## config.mk

```make
export PLATFORM = asap7
export DESIGN_NAME = poly_horner
export DESIGN_NICKNAME = d
export VERILOG_FILES = /design/src/rtl/poly_pkg.sv /design/src/rtl/poly_ula.sv /design/src/rtl/poly_horner.sv
export SDC_FILE = /design/constraint.sdc
export NUM_CORES = 1
export LEC_CHECK = 0
export BUFFER_PORTS_ARGS = -buffer_cell BUFx3_ASAP7_75t_R
export CAP_MARGIN = 30
export CELL_PAD_IN_SITES_DETAIL_PLACEMENT = 1
export CELL_PAD_IN_SITES_GLOBAL_PLACEMENT = 2
export CORE_ASPECT_RATIO = 1.1
export CORE_MARGIN = 2.5
export CORE_UTILIZATION = 44
export CORNER = WC
export DETAILED_ROUTE_END_ITERATION = 16
export HOLD_SLACK_MARGIN = 3.0
export PLACE_DENSITY_LB_ADDON = 0.1
export SETUP_SLACK_MARGIN = 30.0
export SYNTH_ARGS = -nofsm -noshare
export SYNTH_HDL_FRONTEND = slang
export SYNTH_HIERARCHICAL = 1
export SYNTH_MINIMUM_KEEP_SIZE = 0
export SYNTH_SLANG_ARGS = --single-unit
```

## constraint.sdc

```tcl
# times in ps, capacitances in fF
create_clock -name ck -period 4530 [get_ports ck]
set_input_delay 453 -clock ck [delete_from_list [all_inputs] [get_ports ck]]
set_output_delay 453 -clock ck [all_outputs]
set_load 2 [all_outputs]
```

## src/rtl/poly_pkg.sv

```systemverilog
// rtl/poly_pkg.sv - shared state encoding and parameter bounds for the Horner evaluator
package poly_pkg;

    localparam int WIDTH_MIN  = 4;
    localparam int WIDTH_MAX  = 32;
    localparam int DEGREE_MIN = 1;
    localparam int DEGREE_MAX = 8;

    typedef enum logic [1:0] {
        IDLE = 2'd0,
        MUL  = 2'd1,
        ADD  = 2'd2,
        DONE = 2'd3
    } state_t;

endpackage

```

## src/rtl/poly_ula.sv

```systemverilog
// rtl/poly_ula.sv - combinational signed add/multiply unit with wrap and overflow detection
module poly_ula #(
    parameter int WIDTH = 16
) (
    input  logic signed [WIDTH-1:0] op_a,
    input  logic signed [WIDTH-1:0] op_b,
    input  logic                    h,
    output logic signed [WIDTH-1:0] result,
    output logic                    overflow
);

    logic signed [2*WIDTH-1:0] prod;
    logic signed [WIDTH-1:0]   sum;
    logic        [WIDTH:0]     prod_top;

    always_comb begin
        prod     = (2*WIDTH)'(op_a) * (2*WIDTH)'(op_b);
        sum      = op_a + op_b;
        // The product fits only if its upper WIDTH+1 bits are a pure sign extension.
        prod_top = prod[2*WIDTH-1:WIDTH-1];
        result   = sum;
        overflow = (op_a[WIDTH-1] == op_b[WIDTH-1]) && (sum[WIDTH-1] != op_a[WIDTH-1]);
        if (h) begin
            result   = prod[WIDTH-1:0];
            overflow = !((&prod_top) || !(|prod_top));
        end
    end

endmodule

```

## src/rtl/poly_horner.sv

```systemverilog
// rtl/poly_horner.sv - sequential Horner-rule polynomial evaluator using one shared ALU
module poly_horner
    import poly_pkg::*;
#(
    parameter int WIDTH  = 16,
    parameter int DEGREE = 2
) (
    input  logic                          ck,
    input  logic                          rst,
    input  logic                          start,
    input  logic signed [WIDTH-1:0]       x,
    input  logic [(DEGREE+1)*WIDTH-1:0]   coef,
    output logic                          busy,
    output logic                          done,
    output logic signed [WIDTH-1:0]       resultado,
    output logic                          overflow
);

    localparam int IW    = $clog2(DEGREE + 1);
    localparam int SLOTS = 1 << IW;
    localparam int CW    = SLOTS * WIDTH;

    state_t state, state_nxt;

    logic signed [WIDTH-1:0] acc;
    logic signed [WIDTH-1:0] xr;
    logic [CW-1:0]           coef_q;
    logic [CW-1:0]           coef_pad;
    logic [WIDTH-1:0]        words [SLOTS];
    logic [IW-1:0]           idx;
    logic                    sticky;

    logic                    ula_h;
    logic signed [WIDTH-1:0] ula_b;
    logic signed [WIDTH-1:0] ula_res;
    logic                    ula_ovf;

    // Pad the coefficient vector to a power-of-two slot count so idx never selects past the array.
    assign coef_pad = CW'(coef);

    for (genvar i = 0; i < SLOTS; i++) begin : g_words
        assign words[i] = coef_q[i*WIDTH +: WIDTH];
    end

    assign ula_h = (state == MUL);
    assign ula_b = ula_h ? xr : words[idx];

    poly_ula #(.WIDTH(WIDTH)) u_ula (
        .op_a     (acc),
        .op_b     (ula_b),
        .h        (ula_h),
        .result   (ula_res),
        .overflow (ula_ovf)
    );

    always_ff @(posedge ck) begin
        if (!rst) begin
            state <= IDLE;
        end else begin
            state <= state_nxt;
        end
    end

    always_comb begin
        state_nxt = state;
        busy      = 1'b0;
        done      = 1'b0;
        case (state)
            IDLE: if (start) state_nxt = MUL;
            MUL: begin
                busy      = 1'b1;
                state_nxt = ADD;
            end
            ADD: begin
                busy      = 1'b1;
                state_nxt = (idx == '0) ? DONE : MUL;
            end
            DONE: begin
                done      = 1'b1;
                state_nxt = IDLE;
            end
            default: state_nxt = IDLE;
        endcase
    end

    always_ff @(posedge ck) begin
        if (!rst) begin
            acc       <= '0;
            xr        <= '0;
            coef_q    <= '0;
            idx       <= '0;
            sticky    <= 1'b0;
            resultado <= '0;
            overflow  <= 1'b0;
        end else begin
            case (state)
                IDLE: begin
                    if (start) begin
                        xr     <= x;
                        coef_q <= coef_pad;
                        acc    <= coef[DEGREE*WIDTH +: WIDTH];
                        idx    <= IW'(DEGREE - 1);
                        sticky <= 1'b0;
                    end
                end
                MUL: begin
                    acc    <= ula_res;
                    sticky <= sticky | ula_ovf;
                end
                ADD: begin
                    acc    <= ula_res;
                    sticky <= sticky | ula_ovf;
                    if (idx == '0) begin
                        resultado <= ula_res;
                        overflow  <= sticky | ula_ovf;
                    end else begin
                        idx <= idx - 1'b1;
                    end
                end
                default: ;
            endcase
        end
    end

endmodule

```

== After elaboration in Yosys (flattened, before gate mapping) ==
Index checks and enable logic that the tools add are counted.

* Bits in registers: 102
* Word-level logic and storage cells: 53

* $add $sub $neg: 2
* Multipliers: 1
* Order comparisons: 1
* Equal/unequal tests: 7
* Muxes and demuxes: 17
* Bitwise logic cells: 2
* Reduce and logical (&&, ||, !) cells: 15

{| class="wikitable"
|+ Operators with widths
! operator !! count
|-
| 2-to-1 mux 16 bit || 5
|-
| binary-select mux 16 bit (select 2 bit) || 1
|-
| multiplier 16 x 16 -> 32 bit || 1
|-
| case mux 16 bit (2 select lines) || 1
|-
| AND reduction 17 bit || 1
|-
| OR reduction 17 bit || 1
|-
| adder 16 bit || 1
|-
| case mux 2 bit (4 select lines) || 1
|-
| 2-to-1 mux 2 bit || 3
|-
| AND reduction 2 bit || 3
|-
| equality test 2 bit (second input constant) || 2
|-
| logical NOT 2 bit || 2
|-
| 2-to-1 mux 1 bit || 4
|-
| inequality test 2 bit (second input constant) || 2
|-
| case mux 2 bit (2 select lines) || 1
|-
| nonzero test 2 bit || 2
|-
| greater-or-equal comparator 3 bit (second input constant) || 1
|-
| inverter 2 -> 3 bit || 1
|-
| AND reduction 3 bit || 1
|-
| equality test 2 x 1 -> 1 bit (second input constant) || 1
|-
| logical NOT 1 bit || 2
|-
| case mux 1 bit (2 select lines) || 1
|-
| OR reduction 2 bit || 1
|-
| subtractor 2 x 1 -> 2 bit (second input constant) || 1
|-
| 5 further kinds || 5
|}

== Longest topological paths before layout ==
Gate-level depths: netlist of the first run.

* Depth after elaboration: 13
* Depth in mapped cells: 37
* Depth with buffers taken out: 30

== Cells and area by module ==
The synthesis of the first run kept the hierarchy.

{| class="wikitable"
|+ By module, submodules not included
! module !! times used !! cells an instance !! area an instance (um^2) !! sequential area each (um^2)
|-
| poly_ula || 1 || 1522 || 164.317 || 0.000
|-
| poly_horner || 1 || 647 || 76.895 || 29.743
|}

== Worst setup path after synthesis of the first run ==
Ideal clock, no wire load.

* Kind: register to register
* Start: reg state[1]
* End: reg overflow
* Arrival time: 1857.4 ps
* Data required time: 4521.8 ps
* Setup slack: 2664.4 ps
* Stages on the path, launching flop included: 33
* Buffers on the path: 7
* Path through: DFFHQNx1 > BUFx3 > BUFx2 > AND2x2 > BUFx2 > OA21x2 > BUFx2 > XNOR2x2 > XNOR2x2 > AND2x2 > BUFx2 > OA21x2 > OA21x2 > FAx1 > INVx1 > FAx1 > INVx1 > FAx1 > INVx1 > FAx1 > XOR2x2 > NAND2x1 > OR4x1 > OA211x2 > OAI21x1 > XNOR2x2 > OR3x4 > OR5x1 > OA211x2 > BUFx6f > OR3x1 > OA211x2 > BUFx3

* Longest elaborated chain between the ends: 9
* Elaborated cells between the ends (all ways): 16
* Classes of those cells: add/sub (1); mul (1); eq/ne (4); mux (2); bitwise (1); reduce/logical (7)

{| class="wikitable"
|+ RTL lines
! what !! line !! source
|-
| start, declared || poly_horner.sv:23 || <nowiki>state_t state, state_nxt;</nowiki>
|-
| start signal, assigned || poly_horner.sv:60 || <nowiki>state <= state_nxt;</nowiki>
|-
| equality test 2 x 1 -> 1 bit (*) || poly_horner.sv:45 || <nowiki>assign ula_h = (state == MUL);</nowiki>
|-
| 2-to-1 mux 16 bit (*) || poly_horner.sv:46 || <nowiki>assign ula_b = ula_h ? xr : words[idx];</nowiki>
|-
| via ula_b[2] || poly_horner.sv:34 || <nowiki>logic signed [WIDTH-1:0] ula_b;</nowiki>
|-
| multiplier 16 x 16 -> 32 bit || poly_ula.sv:17 || <nowiki>prod = (2*WIDTH)'(op_a) * (2*WIDTH)'(op_b);</nowiki>
|-
| OR reduction 17 bit || poly_ula.sv:25 || <nowiki>overflow = !((&prod_top) || !(|prod_top));</nowiki>
|-
| logical NOT 1 bit || poly_ula.sv:25 ||
|-
| logical OR 1 bit || poly_ula.sv:25 ||
|-
| logical NOT 1 bit || poly_ula.sv:25 ||
|-
| 2-to-1 mux 1 bit (*) || poly_ula.sv:23 || <nowiki>if (h) begin</nowiki>
|-
| via ula_ovf || poly_horner.sv:36 || <nowiki>logic ula_ovf;</nowiki>
|-
| bitwise OR 1 bit (*) || poly_horner.sv:115 || <nowiki>overflow <= sticky | ula_ovf;</nowiki>
|-
| end signal, assigned || poly_horner.sv:115 ||
|-
| end, declared || poly_horner.sv:16 || <nowiki>output logic overflow</nowiki>
|}

The timed path passes the listed nets; every way through them passes the cells marked *.
A chain may end at the register's enable or synchronous reset.

== Final worst setup path of the first run ==
Ends and elaborated chain as after synthesis.

==> qor.yml, run 1 <==
outcome: "complete, no violations"
critical_path.startpoint: "state[1]$_SDFFE_PN0P_"
htree_levels: 3
crit_buf_inv: 5
drt-total-wl_mm: 5.77
syn_inst: 2169
cap_violations: 0
drt-initial-drc-count: 384
die_width_um: 27.3
max_stage_delay_ps: 200
pin_count: 86
fin_nets: 2350
core-area_um2: 541
vias: 16147
cpMostUsedCell: "FAx1"
ys_ff_latch: 102
cts_made_buffers: 9
syn_area_um2: 241
die_h_um: 29.6
clock_sinks: 102
setup_viol: 0
cts_buffer_depth: 2
row_count: 90
cts_hold_buffers: 0
hold_start: "resultado[13]$_SDFFE_PN0P_"
tritoncts: "built"
dr.pass1.iters: 4
required_ps: 4603
globalplace.congestion: 0.565
critPathLaunchType: "flop"
io_buffers: 85
tns_ps: 0
synth.distinct_cells: 46
yosys_most_used_dff: "DFFHQNx1"
die-area_um2: 808
holdCritPathClass: "flop to flop"
skew_ps: 5.74
place_hpwl_mm: 4.64
initial_utilization_pct: 44.6
grt_pass1_vias: 15678
period_minus_slack_ps: 2231
fmax_mhz: 448
worst_pin_slew_ps: 271
clk_latency_ps: 81
mappedNetlistNets: 2467
critical_path_class: "flop to flop"
async_flop_share_pct: 0
whs_ps: 115
drc: 0
grt_usage_pct: 8.67
drv_slew: 0
viasPerCell: 7.22
yosysSeqAreaShare_pct: 12.3
syn2layout_area_growth_pct: -0.744
root_buffer: "BUFx8"
num_antenna_cells: 0
wl_per_cell_um: 2.58
rsz0062_at_grt: "no"
overflow: 0
max_slew_margin_pct: 15.2
post-route-period-util_pct: 49.3
yosysWarnings: 33
grt_max_degree: 78
worstPathArrival_ps: 2305
ant_nets: 0
clkTransAtPathRegs_ps: 26
grt_pass1_wl_mm: 8.88
final_cell_mix: "INVx1 (433), FAx1 (231), AND2x2 (230)"
avgSynthCellArea_um2: 0.111
slowest_stage: "FAx1"
crit_family: "adder cells"
postCtsSetupBuffers: 0
cts_resized: 0
end_kind: "flop"
layout_commonest_cell: "INVx1"
r2r-start: "state[1]$_SDFFE_PN0P_"
timing.final.hold_violations: 0
drive_above_1_share_pct: 40.4
worstPathMaxFanout: 28
layer usage:
layer	GRT usage, %	routed length, µm
M4	2.40	482
M5	1.26	98
M6	0	0
M3	17.7	2850
M7	0	0
M2	20.5	2330
worst reg2reg max path: cells and delay by family (launching register included):
kind                       cells  stage delay [ps]
DFF                            1               75
buffers and inverters          5              395
AOI/OAI and AO/OA              7              438
xor gates and xnor gates       4              263
adders and majority gates      4              566
and+or+nand+nor                8              490
final cells by class:
class                   count  area [µm²]
fillers                  3681         301
multi-input cells        1390         174
flip-flops and latches    102        29.8
inverters                 438        19.2
repair buffers            111        9.37
well taps                 180        5.25
clock buffers              15        2.19
per-stage QoR:
stage / utilization, % / setup WS [ps] / instances / cell area, µm²
detailed placement: 43.9 / 2311 / 2221 / 237
global placement: 43.9 / 2354 / 2221 / 237
finish: 44.3 / 2299 / 2236 / 239
floorplan: - / 2664 / 2169 / 241
CTS: 44.3 / 2307 / 2236 / 239
global route: 44.3 / 2219 / 2236 / 239
state kept, by name, summed over array words and instances, names as in the netlist:
register,count
coef_q,48
state,2
idx,2
xr,16
resultado,16
sticky,1
overflow,1
acc,16
final timing paths:
| kind | end | slack [ps] | cells after the start |
|---|---|---|---|
| setup / recovery | overflow$_SDFFE_PN0P_ | 2299 | 28 |
| hold reg to reg | resultado[13]$_SDFFE_PN0P_ | 115 | 2 |
| hold / removal | resultado[13]$_SDFFE_PN0P_ | 115 | 2 |
| setup reg to reg | overflow$_SDFFE_PN0P_ | 2299 | 28 |
cells in the mapped netlist, types with 4 or more instances:
library cell / count / area (µm²)
XNOR2x2: 114 / 18.3
NAND2x1: 159 / 13.9
AND5x1: 7 / 0.816
XOR2x2: 59 / 9.46
OA211x2: 127 / 14.8
OAI21x1: 7 / 0.816
INVx1: 434 / 19.0
BUFx3: 9 / 0.787
AOI21x1: 13 / 1.52
OR2x2: 46 / 4.02
OA22x2: 7 / 1.02
AND2x2: 230 / 20.1
OR5x1: 5 / 0.583
FAx1: 231 / 47.2
OR3x1: 20 / 1.75
INVx2: 4 / 0.233
OA21x2: 45 / 4.59
MAJx2: 53 / 6.95
AND4x1: 9 / 0.919
OR4x1: 6 / 0.612
AO221x1: 8 / 1.17
AO21x1: 100 / 8.75
BUFx2: 215 / 15.7
OAI22x1: 6 / 0.875
BUFx6f: 15 / 2.19
DFFHQNx1: 102 / 29.7
NOR2x1: 54 / 4.72
OA31x2: 4 / 0.875
AND3x1: 42 / 3.67
AOI211x1: 4 / 0.700
kinds of logic (layout without fill, tap and decap cells):
logic type	after synthesis	count (layout)	share of synthesized area [%]
AOI/OAI and AO/OA	338	338	15.7
xor gates and xnor gates	179	179	11.9
adders and majority gates	284	284	22.4
buffers and inverters	677	564	15.7
DFF	102	102	12.3
and+or+nand+nor	589	589	21.9
Power of run 1 is not shown: default switching activity piles up to over one toggle a cycle in this logic, so the estimate is an artifact.
==> run 2, diff against run 1 <==
ABC_AREA = 1   (was default)
CORE_UTILIZATION = 40   (was 44)
clock period = 2060 ps   (was 4530 ps; I/O delays follow)
==> run 2 against run 1 <==
Count of clock-buffer cells in the layout down 3. Register-to-register slack worse by 2100 ps. Flip-flop and latch count unchanged. Largest cell class unchanged. Routed wire length down 2.2%. Via count down 1.1%. Sequential share of layout area down 0.56 points. Global-route usage down 0.76 points. Hold slack worse by 39 ps.
==> qor.yml, run 2 <==
outcome: "complete, no violations"  # unchanged
grt_max_degree: 54  # was 78
holdCritPathClass: "flop to flop"  # unchanged
yosysMostFrequentCell: "INVx1"  # unchanged
grt_usage_pct: 7.91  # was 8.67%
globalplace.congestion: 0.560  # was 0.565
yosysWarnings: 33  # unchanged
async_flop_share_pct: 0  # unchanged
tns_ps: 0  # unchanged
rsz0062_at_grt: "no"  # unchanged
num_antenna_cells: 0  # unchanged
hold_depth: 1  # was 2
mappedNetlistNets: 2515  # was 2467
drc: 0  # unchanged
synth.distinct_cells: 39  # was 46
syn_inst: 2217  # was 2169
yosys_most_used_dff: "DFFHQNx1"  # unchanged
cts_buffer_depth: 2  # unchanged
grt_pass1_vias: 16022  # was 15678
yosysSeqAreaShare_pct: 12.3  # about the same
syn2layout_area_growth_pct: 3.71  # was -0.744%
hold_start: "coef_q[41]$_SDFFE_PN0P_"  # was resultado[13]$_SDFFE_PN0P_
cts_hold_buffers: 0  # unchanged
critical_path_class: "flop to flop"  # unchanged
worstPathMaxFanout: 18  # was 28
cts_resized: 0  # unchanged
fin_nets: 2534  # was 2350
placed_area_um2: 248  # was 237 µm²
utilization_pct: 42.3  # was 44.3%
synth_top_cell_by_area: "FAx1"  # unchanged
viasPerCell: 6.57  # was 7.22
drt-total-wl_mm: 5.64  # was 5.77 mm
worstHoldEndpoint: "coef_q[41]$_SDFFE_PN0P_"  # was resultado[13]$_SDFFE_PN0P_
r2r_slack_ps: 241  # was 2299 ps
skew_ps: 6.17  # was 5.74 ps
drt-initial-drc-count: 310  # was 384
worstPathArrival_ps: 1875  # was 2305 ps
htree_levels: 3  # unchanged
required_ps: 2115  # was 4603 ps
final_cell_area_um2: 251  # was 239 µm²
drive_above_1_share_pct: 28.7  # was 40.4%
clkTransAtPathRegs_ps: 30  # was 26 ps
slowest_stage: "FAx1"  # unchanged
syn_area_um2: 242  # was 241 µm²
fmax_mhz: 550  # was 448 MHz
ir_worst_vdd_mv: 1.04
largest-register: "coef_q"  # unchanged
postCtsSetupBuffers: 0  # unchanged
vias: 15969  # was 16147
initial_utilization_pct: 40.8  # was 44.6%
synth.area.top_cells: "FAx1 (19%), DFFHQNx1 (12%), NAND2x1 (9.8%), AND2x2 (9.0%), INVx1 (8.6%)"  # was FAx1 (20%), DFFHQNx1 (12%), AND2x2 (8.3%), INVx1 (7.9%), XNOR2x2 (7.6%)
p_per_area_mw_per_mm2: 2340
worst_pin_slew_ps: 259  # was 271 ps
row_count: 94  # was 90
r2r-end: "sticky$_SDFFE_PN0P_"  # was overflow$_SDFFE_PN0P_
final_cell_mix: "INVx1 (477), NAND2x1 (271), AND2x2 (249)"  # was INVx1 (433), FAx1 (231), AND2x2 (230)
overflow: 0  # unchanged
p_leak_nw: 2960
pin_count: 86  # unchanged
ys_ff_latch: 102  # unchanged
r2r-start: "idx[1]$_SDFFE_PN0P_"  # was state[1]$_SDFFE_PN0P_
whs_ps: 76.1  # was 115 ps
die_width_um: 28.4  # was 27.3 µm
place_hpwl_mm: 4.72  # was 4.64 mm
cts_made_buffers: 9  # unchanged
core-area_um2: 593  # was 541 µm²
ant_nets: 0  # unchanged
die-area_um2: 876  # was 808 µm²
max_slew_margin_pct: 19.2  # was 15.2%
die_h_um: 30.8  # was 29.6 µm
cap_violations: 0  # unchanged
avgSynthCellArea_um2: 0.109  # was 0.111 µm²
root_buffer: "BUFx8"  # unchanged
setup_viol: 0  # unchanged
synthTopCellsByCount: "INVx1 (478), NAND2x1 (271), AND2x2 (249)"  # was INVx1 (434), FAx1 (231), AND2x2 (230)
clk_latency_ps: 82  # was 81 ps
critPathLaunchType: "flop"  # unchanged
dr.pass1.iters: 4  # unchanged
largest_reg_flops: 48  # unchanged
timing.final.hold_violations: 0  # unchanged
grt_pass1_wl_mm: 8.87  # was 8.88 mm
layout_commonest_cell: "INVx1"  # unchanged
drv_slew: 0  # unchanged
clock_sinks: 102  # unchanged
worstRegToRegCells: 35  # was 28
io_buffers: 85  # unchanged
period_minus_slack_ps: 1819  # was 2231 ps
tritoncts: "built"  # unchanged
post-route-period-util_pct: 88.3  # was 49.3%
synth_top_area_share_pct: 19.5  # about the same
wl_per_cell_um: 2.32  # was 2.58 µm
cpMostUsedCell: "INVx1"  # was FAx1
max_stage_delay_ps: 118  # was 200 ps
end_kind: "flop"  # unchanged
==> run 2: cell types whose count changed in the layout (fill, tap and decap cells not counted), sizes merged, moves of 26 or more <==
cell   previous run  this run
AO21            101        60
OA211           127         0
NAND3             2        28
XNOR2           117        20
AOI21            13        97
XOR2             62       125
OAI21             7        78
OR2              46        20
NOR2             54       207
MAJ              53        10
NAND2           159       278
AND3             43        14
INV             438       490
==> run 2: critical path: cells and delay by family, from the launching register on <==
family | cells | cell delay [ps]
adders and majority gates | 6 | 501
and+or+nand+nor | 11 | 424
AOI/OAI and AO/OA | 9 | 361
buffers and inverters | 8 | 350
DFF | 1 | 88
xor gates and xnor gates | 1 | 57
==> run 2: layout make-up <==
| type | instances | area (µm²) |
|---|---|---|
| multi-input cells | 1508 | 181 |
| clock buffers | 12 | 1.97 |
| flip-flops and latches | 102 | 29.8 |
| inverters | 487 | 21.5 |
| well taps | 188 | 5.48 |
| repair buffers | 128 | 10.7 |
| fillers | 4048 | 343 |
| clock inverters | 4 | 0.671 |
==> run 2: worst max path at each step <==
stage,start,end,slack (ps),depth (start not counted)
detailed placement,idx[1]$_SDFFE_PN0P_,overflow$_SDFFE_PN0P_,206,35
global placement,idx[1]$_SDFFE_PN0P_,sticky$_SDFFE_PN0P_,211,35
global route,idx[1]$_SDFFE_PN0P_,sticky$_SDFFE_PN0P_,145,35
finish,idx[1]$_SDFFE_PN0P_,sticky$_SDFFE_PN0P_,241,35
CTS,idx[1]$_SDFFE_PN0P_,sticky$_SDFFE_PN0P_,202,35
floorplan,state[0]$_SDFFE_PN0P_,sticky$_SDFFE_PN0P_,396,32
==> run 2: kinds of logic (layout without fill, tap and decap cells) <==
| logic type | after synthesis | in the layout | share of synthesized area [%] |
|---|---|---|---|
| fa+ha+maj | 241 | 241 | 20.0 |
| xor+xnor | 145 | 145 | 9.63 |
| flops | 102 | 102 | 12.3 |
| simple gates | 819 | 819 | 31.3 |
| buf+inv | 607 | 631 | 13.0 |
| compound gates | 303 | 303 | 13.7 |
==> run 2: routing by layer <==
layer,vias up,track usage (%),wire (µm)
M5,0,1.18,93
M1,6035,-,-
M2,9348,18.7,2300
M7,-,0,0
M3,536,16.1,2800
M6,0,0,0
M4,50,2.26,440
==> run 2: stage by stage <==
stage	power (mW)	worst slack [ps]	std cells
after CTS	0.596	202	2428
after floorplan	0.511	396	2217
after detailed placement	0.563	206	2412
after global routing	0.621	145	2429
final	0.588	241	2429
after global placement	0.560	211	2412
==> run 2: where the power goes <==
| group | total, mW | internal (mW) | switching [mW] |
|---|---|---|---|
| registers | 0.0534 | 0.0517 | 0.00143 |
| logic | 0.502 | 0.210 | 0.289 |
| clock network | 0.0329 | 0.0155 | 0.0174 |
| total | 0.588 | 0.277 | 0.308 |
Note: power is estimated with default switching activity, not from simulation.
